File: src/rtl/chunk_sequencer.sv
// Tile address walker: visits every CHUNK_SIZE x CHUNK_SIZE tile of the matrix in row-major
// tile order and presents each tile's top-left byte address over a valid/ready handshake.
module chunk_sequencer #(
    parameter int DATA_WIDTH = 32,
    parameter int ARR_SIZE   = 8,
    parameter int ADDR_WIDTH = 8,
    parameter int CHUNK_SIZE = 2,
    localparam int NC        = ARR_SIZE / CHUNK_SIZE,
    localparam int CW        = (NC > 1) ? $clog2(NC) : 1
) (
    input  logic                  clk,
    input  logic                  rst,
    input  logic                  start,
    input  logic                  abort,
    input  logic [ADDR_WIDTH-1:0] base_addr,
    input  logic                  chunk_ready,
    output logic                  chunk_valid,
    output logic [ADDR_WIDTH-1:0] chunk_addr,
    output logic [CW-1:0]         chunk_row,
    output logic [CW-1:0]         chunk_col,
    output logic                  chunk_last,
    output logic                  busy,
    output logic                  done
);

    localparam int COL_STEP_INT = CHUNK_SIZE * (DATA_WIDTH / 8);
    localparam int ROW_STEP_INT = CHUNK_SIZE * ARR_SIZE * (DATA_WIDTH / 8);
    localparam logic [ADDR_WIDTH-1:0] COL_STEP      = ADDR_WIDTH'(COL_STEP_INT);
    // Moving to the next tile row also rewinds the column steps taken along the previous row.
    localparam logic [ADDR_WIDTH-1:0] ROW_WRAP_STEP = ADDR_WIDTH'(ROW_STEP_INT - (NC - 1) * COL_STEP_INT);
    localparam logic [CW-1:0]         LAST_IDX      = CW'(NC - 1);

    typedef enum logic [1:0] {
        IDLE  = 2'd0,
        ISSUE = 2'd1,
        DONE  = 2'd2
    } state_t;

    state_t                  state_reg, state_next;
    logic [ADDR_WIDTH-1:0]   addr_reg, addr_next;
    logic [CW-1:0]           row_reg, row_next;
    logic [CW-1:0]           col_reg, col_next;
    logic                    last_reg, last_next;

    always_ff @(posedge clk or posedge rst) begin
        if (rst) begin
            state_reg <= IDLE;
            addr_reg  <= '0;
            row_reg   <= '0;
            col_reg   <= '0;
            last_reg  <= 1'b0;
        end else begin
            state_reg <= state_next;
            addr_reg  <= addr_next;
            row_reg   <= row_next;
            col_reg   <= col_next;
            last_reg  <= last_next;
        end
    end

    always_comb begin
        state_next = state_reg;
        addr_next  = addr_reg;
        row_next   = row_reg;
        col_next   = col_reg;
        last_next  = last_reg;
        case (state_reg)
            IDLE: begin
                if (start) begin
                    state_next = ISSUE;
                    addr_next  = base_addr;
                    row_next   = '0;
                    col_next   = '0;
                    last_next  = (NC == 1);
                end
            end
            ISSUE: begin
                if (abort || (chunk_ready && last_reg)) begin
                    // Payload returns to zero so the outputs are quiet outside ISSUE.
                    state_next = abort ? IDLE : DONE;
                    addr_next  = '0;
                    row_next   = '0;
                    col_next   = '0;
                    last_next  = 1'b0;
                end else if (chunk_ready) begin
                    if (col_reg == LAST_IDX) begin
                        col_next  = '0;
                        row_next  = row_reg + CW'(1);
                        addr_next = addr_reg + ROW_WRAP_STEP;
                    end else begin
                        col_next  = col_reg + CW'(1);
                        addr_next = addr_reg + COL_STEP;
                    end
                    last_next = (row_next == LAST_IDX) && (col_next == LAST_IDX);
                end
            end
            DONE: begin
                state_next = IDLE;
            end
            default: begin
                state_next = IDLE;
            end
        endcase
    end

    assign chunk_valid = (state_reg == ISSUE);
    assign chunk_addr  = addr_reg;
    assign chunk_row   = row_reg;
    assign chunk_col   = col_reg;
    assign chunk_last  = last_reg;
    assign busy        = (state_reg != IDLE);
    assign done        = (state_reg == DONE);

endmodule

File: config.mk
export PLATFORM = asap7
export DESIGN_NAME = chunk_sequencer
export DESIGN_NICKNAME = d
export VERILOG_FILES = /design/src/rtl/chunk_sequencer.sv
export SDC_FILE = /design/constraint.sdc
export NUM_CORES = 1
export LEC_CHECK = 0
export BUFFER_PORTS_ARGS = -buffer_cell BUFx2_ASAP7_75t_R
export CELL_PAD_IN_SITES_DETAIL_PLACEMENT = 1
export CELL_PAD_IN_SITES_GLOBAL_PLACEMENT = 2
export CORE_ASPECT_RATIO = 1.4
export CORE_UTILIZATION = 33
export CORNER = WC
export DETAILED_ROUTE_END_ITERATION = 8
export PLACE_DENSITY_LB_ADDON = 0.12
export SLEW_MARGIN = 20
export SYNTH_ARGS = -nofsm -noshare
export SYNTH_HDL_FRONTEND = slang
export SYNTH_SLANG_ARGS = --single-unit
File: constraint.sdc
# times in ps, capacitances in fF
create_clock -name clk -period 480 [get_ports clk]
set_input_delay 24 -clock clk [delete_from_list [all_inputs] [get_ports clk]]
set_output_delay 24 -clock clk [all_outputs]
set_load 5 [all_outputs]
After elaboration in Yosys (flattened, before gate mapping) --
Cells that the tools add are included.
Storage, ports and cells: flip-flop bits (word level) 15, latch bits 0, RAM bits 0, bits in read-only memories 0, input bits 13, output and inout bits 16, logic and storage cells 53, memories 0
Operators by class: add/subtract/negate cells 4, multiply operators 0, div/mod/pow operators 0, magnitude comparators 0, equal/unequal tests 8, shifts and indexed selects 0, mux-type cells 28, bitwise operators 0, reduce and logical (&&, ||, !) cells 8
Operators with widths (count):
- $mux W2 | 16
- $mux W8 | 4
- $pmux W8 S2 | 1
- $pmux W2 S2 | 3
- $add A8 B4 Y8 const B | 1
- $add A8 B6 Y8 const B | 1
- $eq A2 B2 Y1 const B | 4
- $add A2 B1 Y2 const B | 2
- $reduce_bool A2 Y1 | 2
- $mux W1 | 3
- $ne A3 B2 Y1 const B | 1
- $reduce_and A3 Y1 | 1
- $eq A2 B1 Y1 const B | 1
- $logic_and A1 B1 Y1 | 2
- $logic_not A2 Y1 | 1
- $ne A2 B1 Y1 const B | 1
- $ne A2 B2 Y1 const B | 1
- $pmux W1 S2 | 1
- $reduce_and A2 Y1 | 1
- $logic_or A1 B1 Y1 | 1

Logic depth before layout (Yosys ltp) --
Gate-level depths: netlist of run 1.
depth after elaboration 10, gate-level depth with buffers 6, gate-level depth less buffers 5

Worst setup path after synthesis of run 1 --
OpenSTA, ideal clock, no wires.
kind reg2reg, start register col_reg[0], in the netlist chunk_col[0], end register addr_reg[7], in the netlist chunk_addr[7], library setup time 36.2 ps, arrival time 353.1 ps, required time 443.8 ps, setup slack 90.6 ps, cell stages (with the launch flop) 7, buffers on the path 1, period minus slack after synthesis 389.4 ps, cell sequence DFFASRHQNx1 -> OR2x2 -> BUFx3 -> FAx1 -> AND3x1 -> AO32x1 -> AO22x1
On the way: word-level cells in the longest chain between the ends 5
Ends and longest elaborated chain:
- start: declaration | RTL line 42 | logic [CW-1:0] col_reg, col_next;
- start signal: assignment | RTL line 56 | col_reg <= col_next;
- $eq A2 B2 Y1 | RTL line 86 | if (col_reg == LAST_IDX) begin
- $mux W8 | RTL line 86
- $mux W8 | RTL line 85 | end else if (chunk_ready) begin
- $mux W8 | RTL line 78 | if (abort || (chunk_ready && last_reg)) begin
- $pmux W8 S2 | RTL line 67 | case (state_reg)
- end signal: assignment | RTL line 54 | addr_reg <= addr_next;
- end: declaration | RTL line 40 | logic [ADDR_WIDTH-1:0] addr_reg, addr_next;
Every way passes these cells. The select of a mux whose other input is x is not followed. A chain may end at the register's enable or synchronous reset.

Worst setup path after layout of run 1 --
start register state_reg[0], end register row_reg[1], in the netlist chunk_row[1]
On the way: word-level cells in the longest chain between the ends 3, elaborated cells between the ends (all ways) 7, classes of those cells eq/ne (3); mux (1); reduce/logical (3)
Ends and longest elaborated chain:
- start: declaration | RTL line 39 | state_t state_reg, state_next;
- start signal: assignment | RTL line 53 | state_reg <= state_next;
- $eq A2 B1 Y1 / $logic_not A2 Y1 (equally long branches) | RTL line 67
- $ne A3 B2 Y1 (no source line), or another cell as far along
- $reduce_and A3 Y1 (no source line)
- end signal: assignment | RTL line 55 | row_reg <= row_next;
- end: declaration | RTL line 41 | logic [CW-1:0] row_reg, row_next;
Parallel ways exist; a longest one is shown, timed or not.

==> metrics, run 1 <==
outcome=complete, no violations; critical path class=reg -> reg; yosys warns=1; Antenna Nets Post-Route=0; vias per cell=5.482; FF-to-FF End=chunk_row[1]; flops & latches, synth=15; GP Congestion=0.4899; Synth Flop Type=DFFASRHQNx1; DIE WIDTH=7.437 µm; Rel. slew slack=0.3475; Die H=9.612 µm; DRC viols=0; drt pass-1 iters=2; CTS resizes=0; PortBufs=28; reg2reg setup slack=74 ps; clock slew at the register clock pins of the worst setup and hold paths=42 ps; final setup vio count=0; gr ovfl total=0; Fin Hold WS=3.524 ps; DP Area=17.19 µm²; Final Skew=4.702 ps; synthesized area per cell=0.1314 µm²; Pwr Total=84.01 µW; fillers=279; max reg flops=8; core area=39.37 µm²; synthesis-to-layout area growth=27.97%; Reg2Reg Depth=4; power density over the cells=4806 nW/µm²; Critical Path Fanout Max=13; DR WL/cell=1.558 µm; count leader, synth=INVx1; Worst Hold Depth=3; hold path start=base_addr[0]; final worst-path cycle share=0.8457; # diodes=0; worst endpoint required time=518 ps; CTS Buf Count=3; register area share after synthesis=0.4162; Clk Tree Root Cell=BUFx2; DP Cell Count=193; Synth top cells by count=INVx1 (18), DFFASRHQNx1 (15), AO21x1 (10); clock insertion delay at the later pin of the skew report=63 ps; WHS Endpoint=chunk_addr[0]; CTS sink cnt=15; DR vias=1,080; share of layout cells above drive strength 1=0.3287; Worst EP arrival=444 ps; post-route cell area=17.48 µm²; fin crit period=405.9 ps; RSZ-0062 raised after global routing=false; overall routing resource usage=0.05514; Post-Syn Instances=104; largest net degree at the start of global routing=16; vias in the first global route=1,131; CP Launch Type=flop; R2R Path Start=state_reg[0]; Synth top area share=0.4162; top post-synthesis cells by area=DFFASRHQNx1 (42%), AO21x1 (6.4%), AO32x1 (6.0%), INVx1 (5.8%), AND4x1 (3.7%); DP HPWL=245.1 µm; most area-hungry cell type in the Yosys netlist=DFFASRHQNx1; CTS HTree Levels=1; Finished Layout Cells=197; CTS max path bufs=2; Unique masters post-synth=25; Setup TNS Final=0 ps; I/O pin count=29; Max Slew Vio Count=0; CTS tree=built; Post-CTS Hold Buffers=0; final WL=307 µm; Initial Util=0.3470; Leak Pwr=155.0 nW; Worst setup EP type=flop; Max Freq=2463 MHz; mapped cell area=13.66 µm²; FFs w/ async S/R, synth=1.000; largest vdd supply drop=1.325 mV; FP Rows=27; Setup Fix Bufs, Post-CTS=0; Worst Max-Slew Pin Slew=208.8 ps; final hold violations=0; Die ar.=71.48 µm²; Nets=158; first-pass GRT wire length=503 µm; initial drt markers=37; Hold Path Class=in -> reg; Max-cap violations=0
stage by stage:
stage | util | setup WS, ps
2_1_floorplan | - | 90.65
3_3_place_gp | 0.4367 | 78.59
3_5_place_dp | 0.4367 | 78.19
4_1_cts | 0.4441 | 72.42
5_1_grt | 0.4441 | 63.26
6_report | 0.4441 | 74.06
cell type report:
class                           count  area (µm²)  area share
Multi-Input combinational cell     60       6.255      0.3578
Sequential cell                    15       5.686      0.3253
Timing Repair Buffer               29       2.114      0.1209
Tap cell                           54       1.575     0.09008
Inverter                           20      0.9040     0.05171
Tie cell                           15      0.6561     0.03753
Clock buffer                        4      0.2916     0.01668
routing by layer:
metal / part of all wire / routed length (µm) / track usage / vias up
M1: - / - / - / 418
M2: 0.38 / 117 / 0.1035 / 604
M3: 0.51 / 157 / 0.1197 / 40
M4: 0.059 / 18 / 0.01919 / 18
M5: 0.046 / 14 / 0.02493 / 0
M6: 0 / 0 / 0 / 0
M7: 0 / 0 / 0 / -
worst max-delay path by stage:
stage                  from            end  slack [ps]  cells after the start
4_1_cts        chunk_col[0]  chunk_addr[6]          72                      5
6_report       state_reg[0]   chunk_row[1]          74                      4
3_5_place_dp   chunk_col[0]  chunk_addr[7]          78                      5
2_1_floorplan  chunk_col[0]  chunk_addr[7]          91                      6
5_1_grt        chunk_col[0]  chunk_addr[6]          63                      5
3_3_place_gp   chunk_col[0]  chunk_addr[6]          79                      5
cell families (layout without fill, tap and decap cells):
| family | count (synthesis) | count (layout) | synth area share |
|---|---|---|---|
| adder cells (fa/ha/maj) | 1 | 1 | 0.01494 |
| AND/OR/NAND/NOR | 29 | 29 | 0.1932 |
| AO/OA/AOI/OAI | 30 | 30 | 0.2497 |
| other | 1 | 15 | 0.003202 |
| buffers and inverters | 28 | 53 | 0.1227 |
| flip-flops | 15 | 15 | 0.4162 |
critical path, cell delays in order (launching register included):
cell         delay [ps]
DFFASRHQNx1         132
INVx1                38
AND3x1               96
AND5x1               78
AO221x2              34
power breakdown:
| group | internal [mW] | switching [mW] | total, mW |
|---|---|---|---|
| logic | 0.0154 | 0.0221 | 0.0376 |
| registers | 0.0266 | 0.00385 | 0.0305 |
| clock network | 0.00659 | 0.00933 | 0.0159 |
cells in the final DEF, fill, tap and decap left out, types with 3 or more instances in the layout:
master       instances
BUFx2               33
NAND2x1              5
TIEHIx1             15
AND2x2               5
NOR2x1               5
AO32x1               7
AO21x1              10
DFFASRHQNx1         15
AND4x1               5
AO22x1               3
INVx1               18
OA21x2               4
AND3x1               4
Power figures use the tool's default switching activity.
==> run 2: changes to the inputs <==
--- a/config.mk
+++ b/config.mk
@@ -9,7 +9,7 @@
 export CELL_PAD_IN_SITES_DETAIL_PLACEMENT = 1
 export CELL_PAD_IN_SITES_GLOBAL_PLACEMENT = 2
 export CORE_ASPECT_RATIO = 1.4
-export CORE_UTILIZATION = 33
+export CORE_UTILIZATION = 30
 export CORNER = WC
 export DETAILED_ROUTE_END_ITERATION = 8
 export PLACE_DENSITY_LB_ADDON = 0.12
==> constraint.sdc (replaced) <==
# times in ps, capacitances in fF
create_clock -name clk -period 363 [get_ports clk]
set_input_delay 18.15 -clock clk [delete_from_list [all_inputs] [get_ports clk]]
set_output_delay 18.15 -clock clk [all_outputs]
set_load 5 [all_outputs]
==> run 2 against run 1 <==
  * The flow now finishes with violations (negative hold slack)
  * Fmax grew 14%
  * Largest power group unchanged
  * First-iteration DRC count grew 8.1%
  * Critical path type unchanged
  * Worst hold slack lost 4.1 ps
  * Clock skew grew 0.39 ps
  * Clock-buffer cell count is the same
  * Combinational power grew 51%
==> metrics, run 2 (synthesis gave the netlist of run 1 again) <==
outcome=finished with violations; failing checks=negative hold slack; DP Area=18.20 µm² (+5.9%); M3 wire length=191 µm (+22%); Setup WS pre-CTS=4.419 ps (-73.77 ps); CP Launch Type=flop; DRC viols=0 (unchanged); final setup vio count=0 (unchanged); power density over the cells=6122 nW/µm² (+27%); Worst setup EP type=flop; fillers=311 (+11%); I/O pin count=29 (unchanged); DR vias=1,182 (+9.4%); CTS tree=built; R2R Path Start=state_reg[0]; drt pass-1 iters=2 (unchanged); Multi-input gate area=6.284 µm² (+0.47%); vias per cell=5.373 (-2.0%); fin crit period=355.7 ps (-50.27 ps); most common cell after layout, fill and taps aside=BUFx2; clock insertion delay at the later pin of the skew report=64 ps (about the same); worst endpoint required time=401 ps (-117 ps); final WL=345 µm (+12%); Setup WS post-layout=7.331 ps (-66.73 ps); Reg2Reg Depth=4 (unchanged); final worst-path cycle share=0.9798 (+0.1341); initial drt markers=40 (+8.1%); CTS Buf Count=3 (unchanged); DIE WIDTH=7.703 µm (+3.6%); core area=44.40 µm² (+13%); GP Congestion=0.5042 (+2.9%); Clk Tree Root Cell=BUFx2; Worst Max-Slew Pin Slew=210.6 ps (+1.796 ps); critical path class=reg -> reg; Worst EP arrival=394 ps (-51 ps); CTS HTree Levels=1 (unchanged); Hold Path Class=in -> async; Leak Pwr=181.8 nW (+17%); CTS max path bufs=2 (unchanged); FP Rows=29 (+7.4%); FF-to-FF End=chunk_row[1]; overall routing resource usage=0.05923 (+0.004091); final hold violations=1 (+1); largest net degree at the start of global routing=16 (unchanged); post-route cell area=19.09 µm² (+9.2%); Nets=177 (+12%); Fin Hold WS=-0.6058 ps (-4.130 ps); DR WL/cell=1.568 µm (+0.63%); CTS sink cnt=15 (unchanged); clock slew at the register clock pins of the worst setup and hold paths=43 ps (about the same); commonest cells after routing, fill and taps aside=BUFx2 (51), INVx1 (18), DFFASRHQNx1 (15), TIEHIx1 (15), AO21x1 (10); PortBufs=28 (unchanged); Antenna Nets Post-Route=0 (unchanged); Max Freq=2812 MHz (+14%); Rel. slew slack=0.3418 (-0.005611); max reg flops=8 (unchanged); Critical Path Fanout Max=9 (-4); Die H=9.984 µm (+3.9%); DP HPWL=273.5 µm (+12%); # diodes=0 (unchanged); DR WL M4=26 µm (+44%); largest vdd supply drop=2.659 mV (+100%); reg2reg setup slack=7 ps (-67 ps); Die ar.=76.91 µm² (+7.6%); RSZ-0062 raised after global routing=true; gr ovfl total=0 (unchanged); M2 wire length=112 µm (-4.3%); vias in the first global route=1,238 (+9.5%); share of layout cells above drive strength 1=0.4198 (+0.09108); first-pass GRT wire length=572 µm (+14%); Highest Signal Layer=M5; Register Area=5.686 µm² (unchanged); Max-cap violations=0 (unchanged); Initial Util=0.3077 (-0.03932); Final Skew=5.089 ps (+0.3869 ps); Max Slew Vio Count=0 (unchanged); synthesis-to-layout area growth=39.71%
run 2: cell types whose count changed in the layout (fill, tap and decap cells not counted), sizes merged:
cell,delta
BUF,+19
run 2: routing by layer:
metal	vias up	track usage
M7	-	0
M6	0	0
M5	0	0.01951
M4	18	0.01953
M3	73	0.1375
M2	635	0.1064
M1	456	-
run 2: worst max-delay path by stage:
stage	to	slack, ps	from
after global placement	chunk_row[0]	9	state_reg[0]
final	chunk_row[1]	7	state_reg[0]
after floorplan	chunk_addr[7]	-17	chunk_col[0]
after detailed placement	chunk_row[0]	4	state_reg[0]
after CTS	chunk_row[1]	7	state_reg[0]
after global routing	chunk_row[1]	-2	state_reg[0]
run 2: stage by stage:
step           TNS (ps)  instances  hold WS [ps]    util  power, mW
2_1_floorplan    -27.88        118         37.83       -    0.08036
3_3_place_gp          0        209         70.46  0.4099    0.09426
3_5_place_dp          0        209         72.92  0.4099    0.09489
4_1_cts               0        217        0.9995  0.4233     0.1164
5_1_grt          -2.255        220         1.833  0.4299     0.1225
6_report              0        220       -0.6058  0.4299     0.1168
run 2: what timing repair did:
| item | 4_1_cts | 5_1_grt |
|---|---|---|
| endpoints found under the setup margin | 1 | 3 |
| pin swaps | 0 | 2 |
| hold endpoints to repair | 4 | 1 |
| hold buffers | 4 | 1 |
| resized for setup | 1 | 2 |
| setup buffers | 0 | 2 |
run 2: cell type report:
| cell class | count | area share |
|---|---|---|
| flip-flops and latches | 15 | 0.2979 |
| repair buffers | 48 | 0.1872 |
| multi-input cells | 60 | 0.3293 |
| clock buffers | 4 | 0.01528 |
| inverters | 20 | 0.04736 |
| well taps | 58 | 0.08862 |
| tie cells | 15 | 0.03438 |
run 2: worst max-delay path, stage by stage (launching register included):
cell,delay [ps]
DFFASRHQNx1,122
BUFx6f,47
AOI221x1,54
AND5x1,72
AO221x2,33
run 2: power breakdown:
part | switching, mW | internal (mW)
clock | 0.0123 | 0.00871
combinational | 0.0320 | 0.0247
sequential | 0.00368 | 0.0352
==> run 3: changes to the inputs <==
--- a/config.mk
+++ b/config.mk
@@ -6,13 +6,14 @@
 export NUM_CORES = 1
 export LEC_CHECK = 0
 export BUFFER_PORTS_ARGS = -buffer_cell BUFx2_ASAP7_75t_R
+export CAP_MARGIN = 40
 export CELL_PAD_IN_SITES_DETAIL_PLACEMENT = 1
 export CELL_PAD_IN_SITES_GLOBAL_PLACEMENT = 2
 export CORE_ASPECT_RATIO = 1.4
 export CORE_UTILIZATION = 30
 export CORNER = WC
 export DETAILED_ROUTE_END_ITERATION = 8
-export PLACE_DENSITY_LB_ADDON = 0.12
+export PLACE_DENSITY_LB_ADDON = 0.1
 export SLEW_MARGIN = 20
 export SYNTH_ARGS = -nofsm -noshare
 export SYNTH_HDL_FRONTEND = slang
==> run 3 against run 2 <==
  * The flow now finishes without violations
  * Non-clock buffer count grew 5
  * Sequential cell count unchanged
  * Worst setup slack better by 4.2 ps
  * Design area increased by 2.2%
  * Register-to-register slack gained 4 ps
  * Largest power group unchanged
  * Highest routed layer unchanged
==> metrics, run 3 (synthesis gave the netlist of run 1 again) <==
outcome=complete, no violations; final worst-path cycle share=0.9684 (-0.01144); DP HPWL=260.3 µm (-4.8%); GP Congestion=0.4982 (-1.2%); I/O pin count=29 (unchanged); combinational share of power=0.496 (+0.010); clock slew at the register clock pins of the worst setup and hold paths=42 ps (about the same); Critical Path Fanout Max=6 (-3); largest net degree at the start of global routing=16 (unchanged); DR WL/cell=1.502 µm (-4.2%); Die H=9.984 µm (unchanged); Clk pwr share=0.181 (about the same); first-pass GRT wire length=552 µm (-3.5%); DP Area=18.62 µm² (+2.3%); final hold violations=0 (-1); CTS sink cnt=15 (unchanged); Internal Power=69.92 µW (+1.9%); Sw Share=0.4099 (-0.001085); share of layout cells above drive strength 1=0.4371 (+0.01737); core area=44.40 µm² (unchanged); initial drt markers=31 (-23%); CTS tree=built; drt pass-1 iters=2 (unchanged); Rel. slew slack=0.3592 (+0.01735); Max-cap violations=0 (unchanged); Worst Max-Slew Pin Slew=205.1 ps (-5.552 ps); PortBufs=28 (unchanged); largest vdd supply drop=1.794 mV (-33%); commonest cells after routing, fill and taps aside=BUFx2 (55), INVx1 (18), DFFASRHQNx1 (15), TIEHIx1 (15), AO21x1 (10); Multi-input gate area=6.328 µm² (+0.70%); DRC viols=0 (unchanged); fillers=318 (+2.3%); part of the power in registers=0.323 (-0.010); Worst EP arrival=394 ps (about the same); Clk Tree Root Cell=BUFx2; Initial Util=0.3077 (unchanged); Max Slew Vio Count=0 (unchanged); clock insertion delay at the later pin of the skew report=65 ps (about the same); power density over the cells=6090 nW/µm² (-0.52%); Leak Pwr=188.8 nW (+3.8%); Worst setup EP type=flop; Finished Layout Cells=225 (+2.3%); CTS max path bufs=2 (unchanged); RSZ-0062 raised after global routing=false; DR vias=1,188 (+0.51%); vias in the first global route=1,240 (+0.16%); utilization after layout=0.4394 (+0.009524); Register Area=5.686 µm² (unchanged); most common cell after layout, fill and taps aside=BUFx2; overall routing resource usage=0.05647 (-0.002758); final WL=338 µm (-2.0%); post-route cell area=19.51 µm² (+2.2%); Die ar.=76.91 µm² (unchanged); Worst Hold Depth=3; FP Rows=29 (unchanged); Final Skew=5.817 ps (+0.7277 ps); Antenna Nets Post-Route=0 (unchanged); gr ovfl total=0 (unchanged); Hold Path Class=in -> reg; synthesis-to-layout area growth=42.80%; Nets=182 (+2.8%); fin crit period=351.5 ps (-4.153 ps); CP Launch Type=flop; CTS Buf Count=3 (unchanged); NetSw=48.70 µW (+1.4%); max reg flops=8 (unchanged); Reg2Reg Depth=5 (+1); worst endpoint required time=406 ps (+5 ps); CTS HTree Levels=1 (unchanged); # diodes=0 (unchanged); Setup TNS Final=0 ps (unchanged); DIE WIDTH=7.703 µm (unchanged); Max Freq=2845 MHz (+1.2%); critical path class=reg -> reg; vias per cell=5.280 (-1.7%); DP Cell Count=214 (+2.4%); final setup vio count=0 (unchanged)
[run 3: power groups by stage]
stage / clock network, mW / registers [mW] / logic [mW]
after global placement: 0 / 0.0392 / 0.0572
after detailed placement: 0 / 0.0394 / 0.0573
after CTS: 0.0220 / 0.0385 / 0.0587
final: 0.0215 / 0.0384 / 0.0589
after floorplan: 0 / 0.0402 / 0.0401
after global routing: 0.0236 / 0.0387 / 0.0620
[run 3: what timing repair did]
item,4_1_cts,5_1_grt
cloned,0,0
setup endpoints to repair,1,3
setup buffers,1,0
pin swaps,0,0
hold buffers,5,1
hold endpoints to repair,11,1
gates resized for setup,0,3
[run 3: path summary, 6_finish.rpt]
kind | slack, ps | startpoint | to
max | 11 | state_reg[1] | chunk_addr[6]
min | 5 | base_addr[4] | chunk_addr[4]
max reg2reg | 11 | state_reg[1] | chunk_addr[6]
min reg2reg | 102 | chunk_addr[2] | chunk_addr[2]
max in group asynchronous | 294 | rst | chunk_addr[4]
min in group asynchronous | 23 | rst | chunk_addr[2]
[run 3: stage by stage]
| step | hold WS [ps] | power, mW | worst slack, ps |
|---|---|---|---|
| 2_1_floorplan | 37.83 | 0.08036 | -16.60 |
| 3_3_place_gp | 72.74 | 0.09639 | 15.26 |
| 3_5_place_dp | 72.79 | 0.09675 | 5.041 |
| 4_1_cts | 1.754 | 0.1191 | 4.746 |
| 5_1_grt | 2.387 | 0.1244 | 0.6064 |
| 6_report | 5.199 | 0.1188 | 11.48 |
[run 3: layout make-up]
class / count / area share
Multi-Input combinational cell: 60 / 0.3244
Sequential cell: 15 / 0.2915
Timing Repair Buffer: 53 / 0.2025
Tap cell: 58 / 0.08670
Inverter: 20 / 0.04634
Tie cell: 15 / 0.03363
Clock buffer: 4 / 0.01495
[run 3: critical path, stage by stage (launching register included)]
cell         delay (ps)
DFFASRHQNx1         128
INVx2                38
AOI221x1             53
BUFx2                59
OAI21x1              13
AO22x1               37
[run 3: per-layer routing]
| layer | wire [µm] | part of all wire | GRT usage |
|---|---|---|---|
| M5 | 16 | 0.047 | 0.02547 |
| M4 | 11 | 0.033 | 0.01248 |
| M3 | 179 | 0.53 | 0.1180 |
| M2 | 131 | 0.39 | 0.1170 |
| M6 | 0 | 0 | 0 |
| M7 | 0 | 0 | 0 |
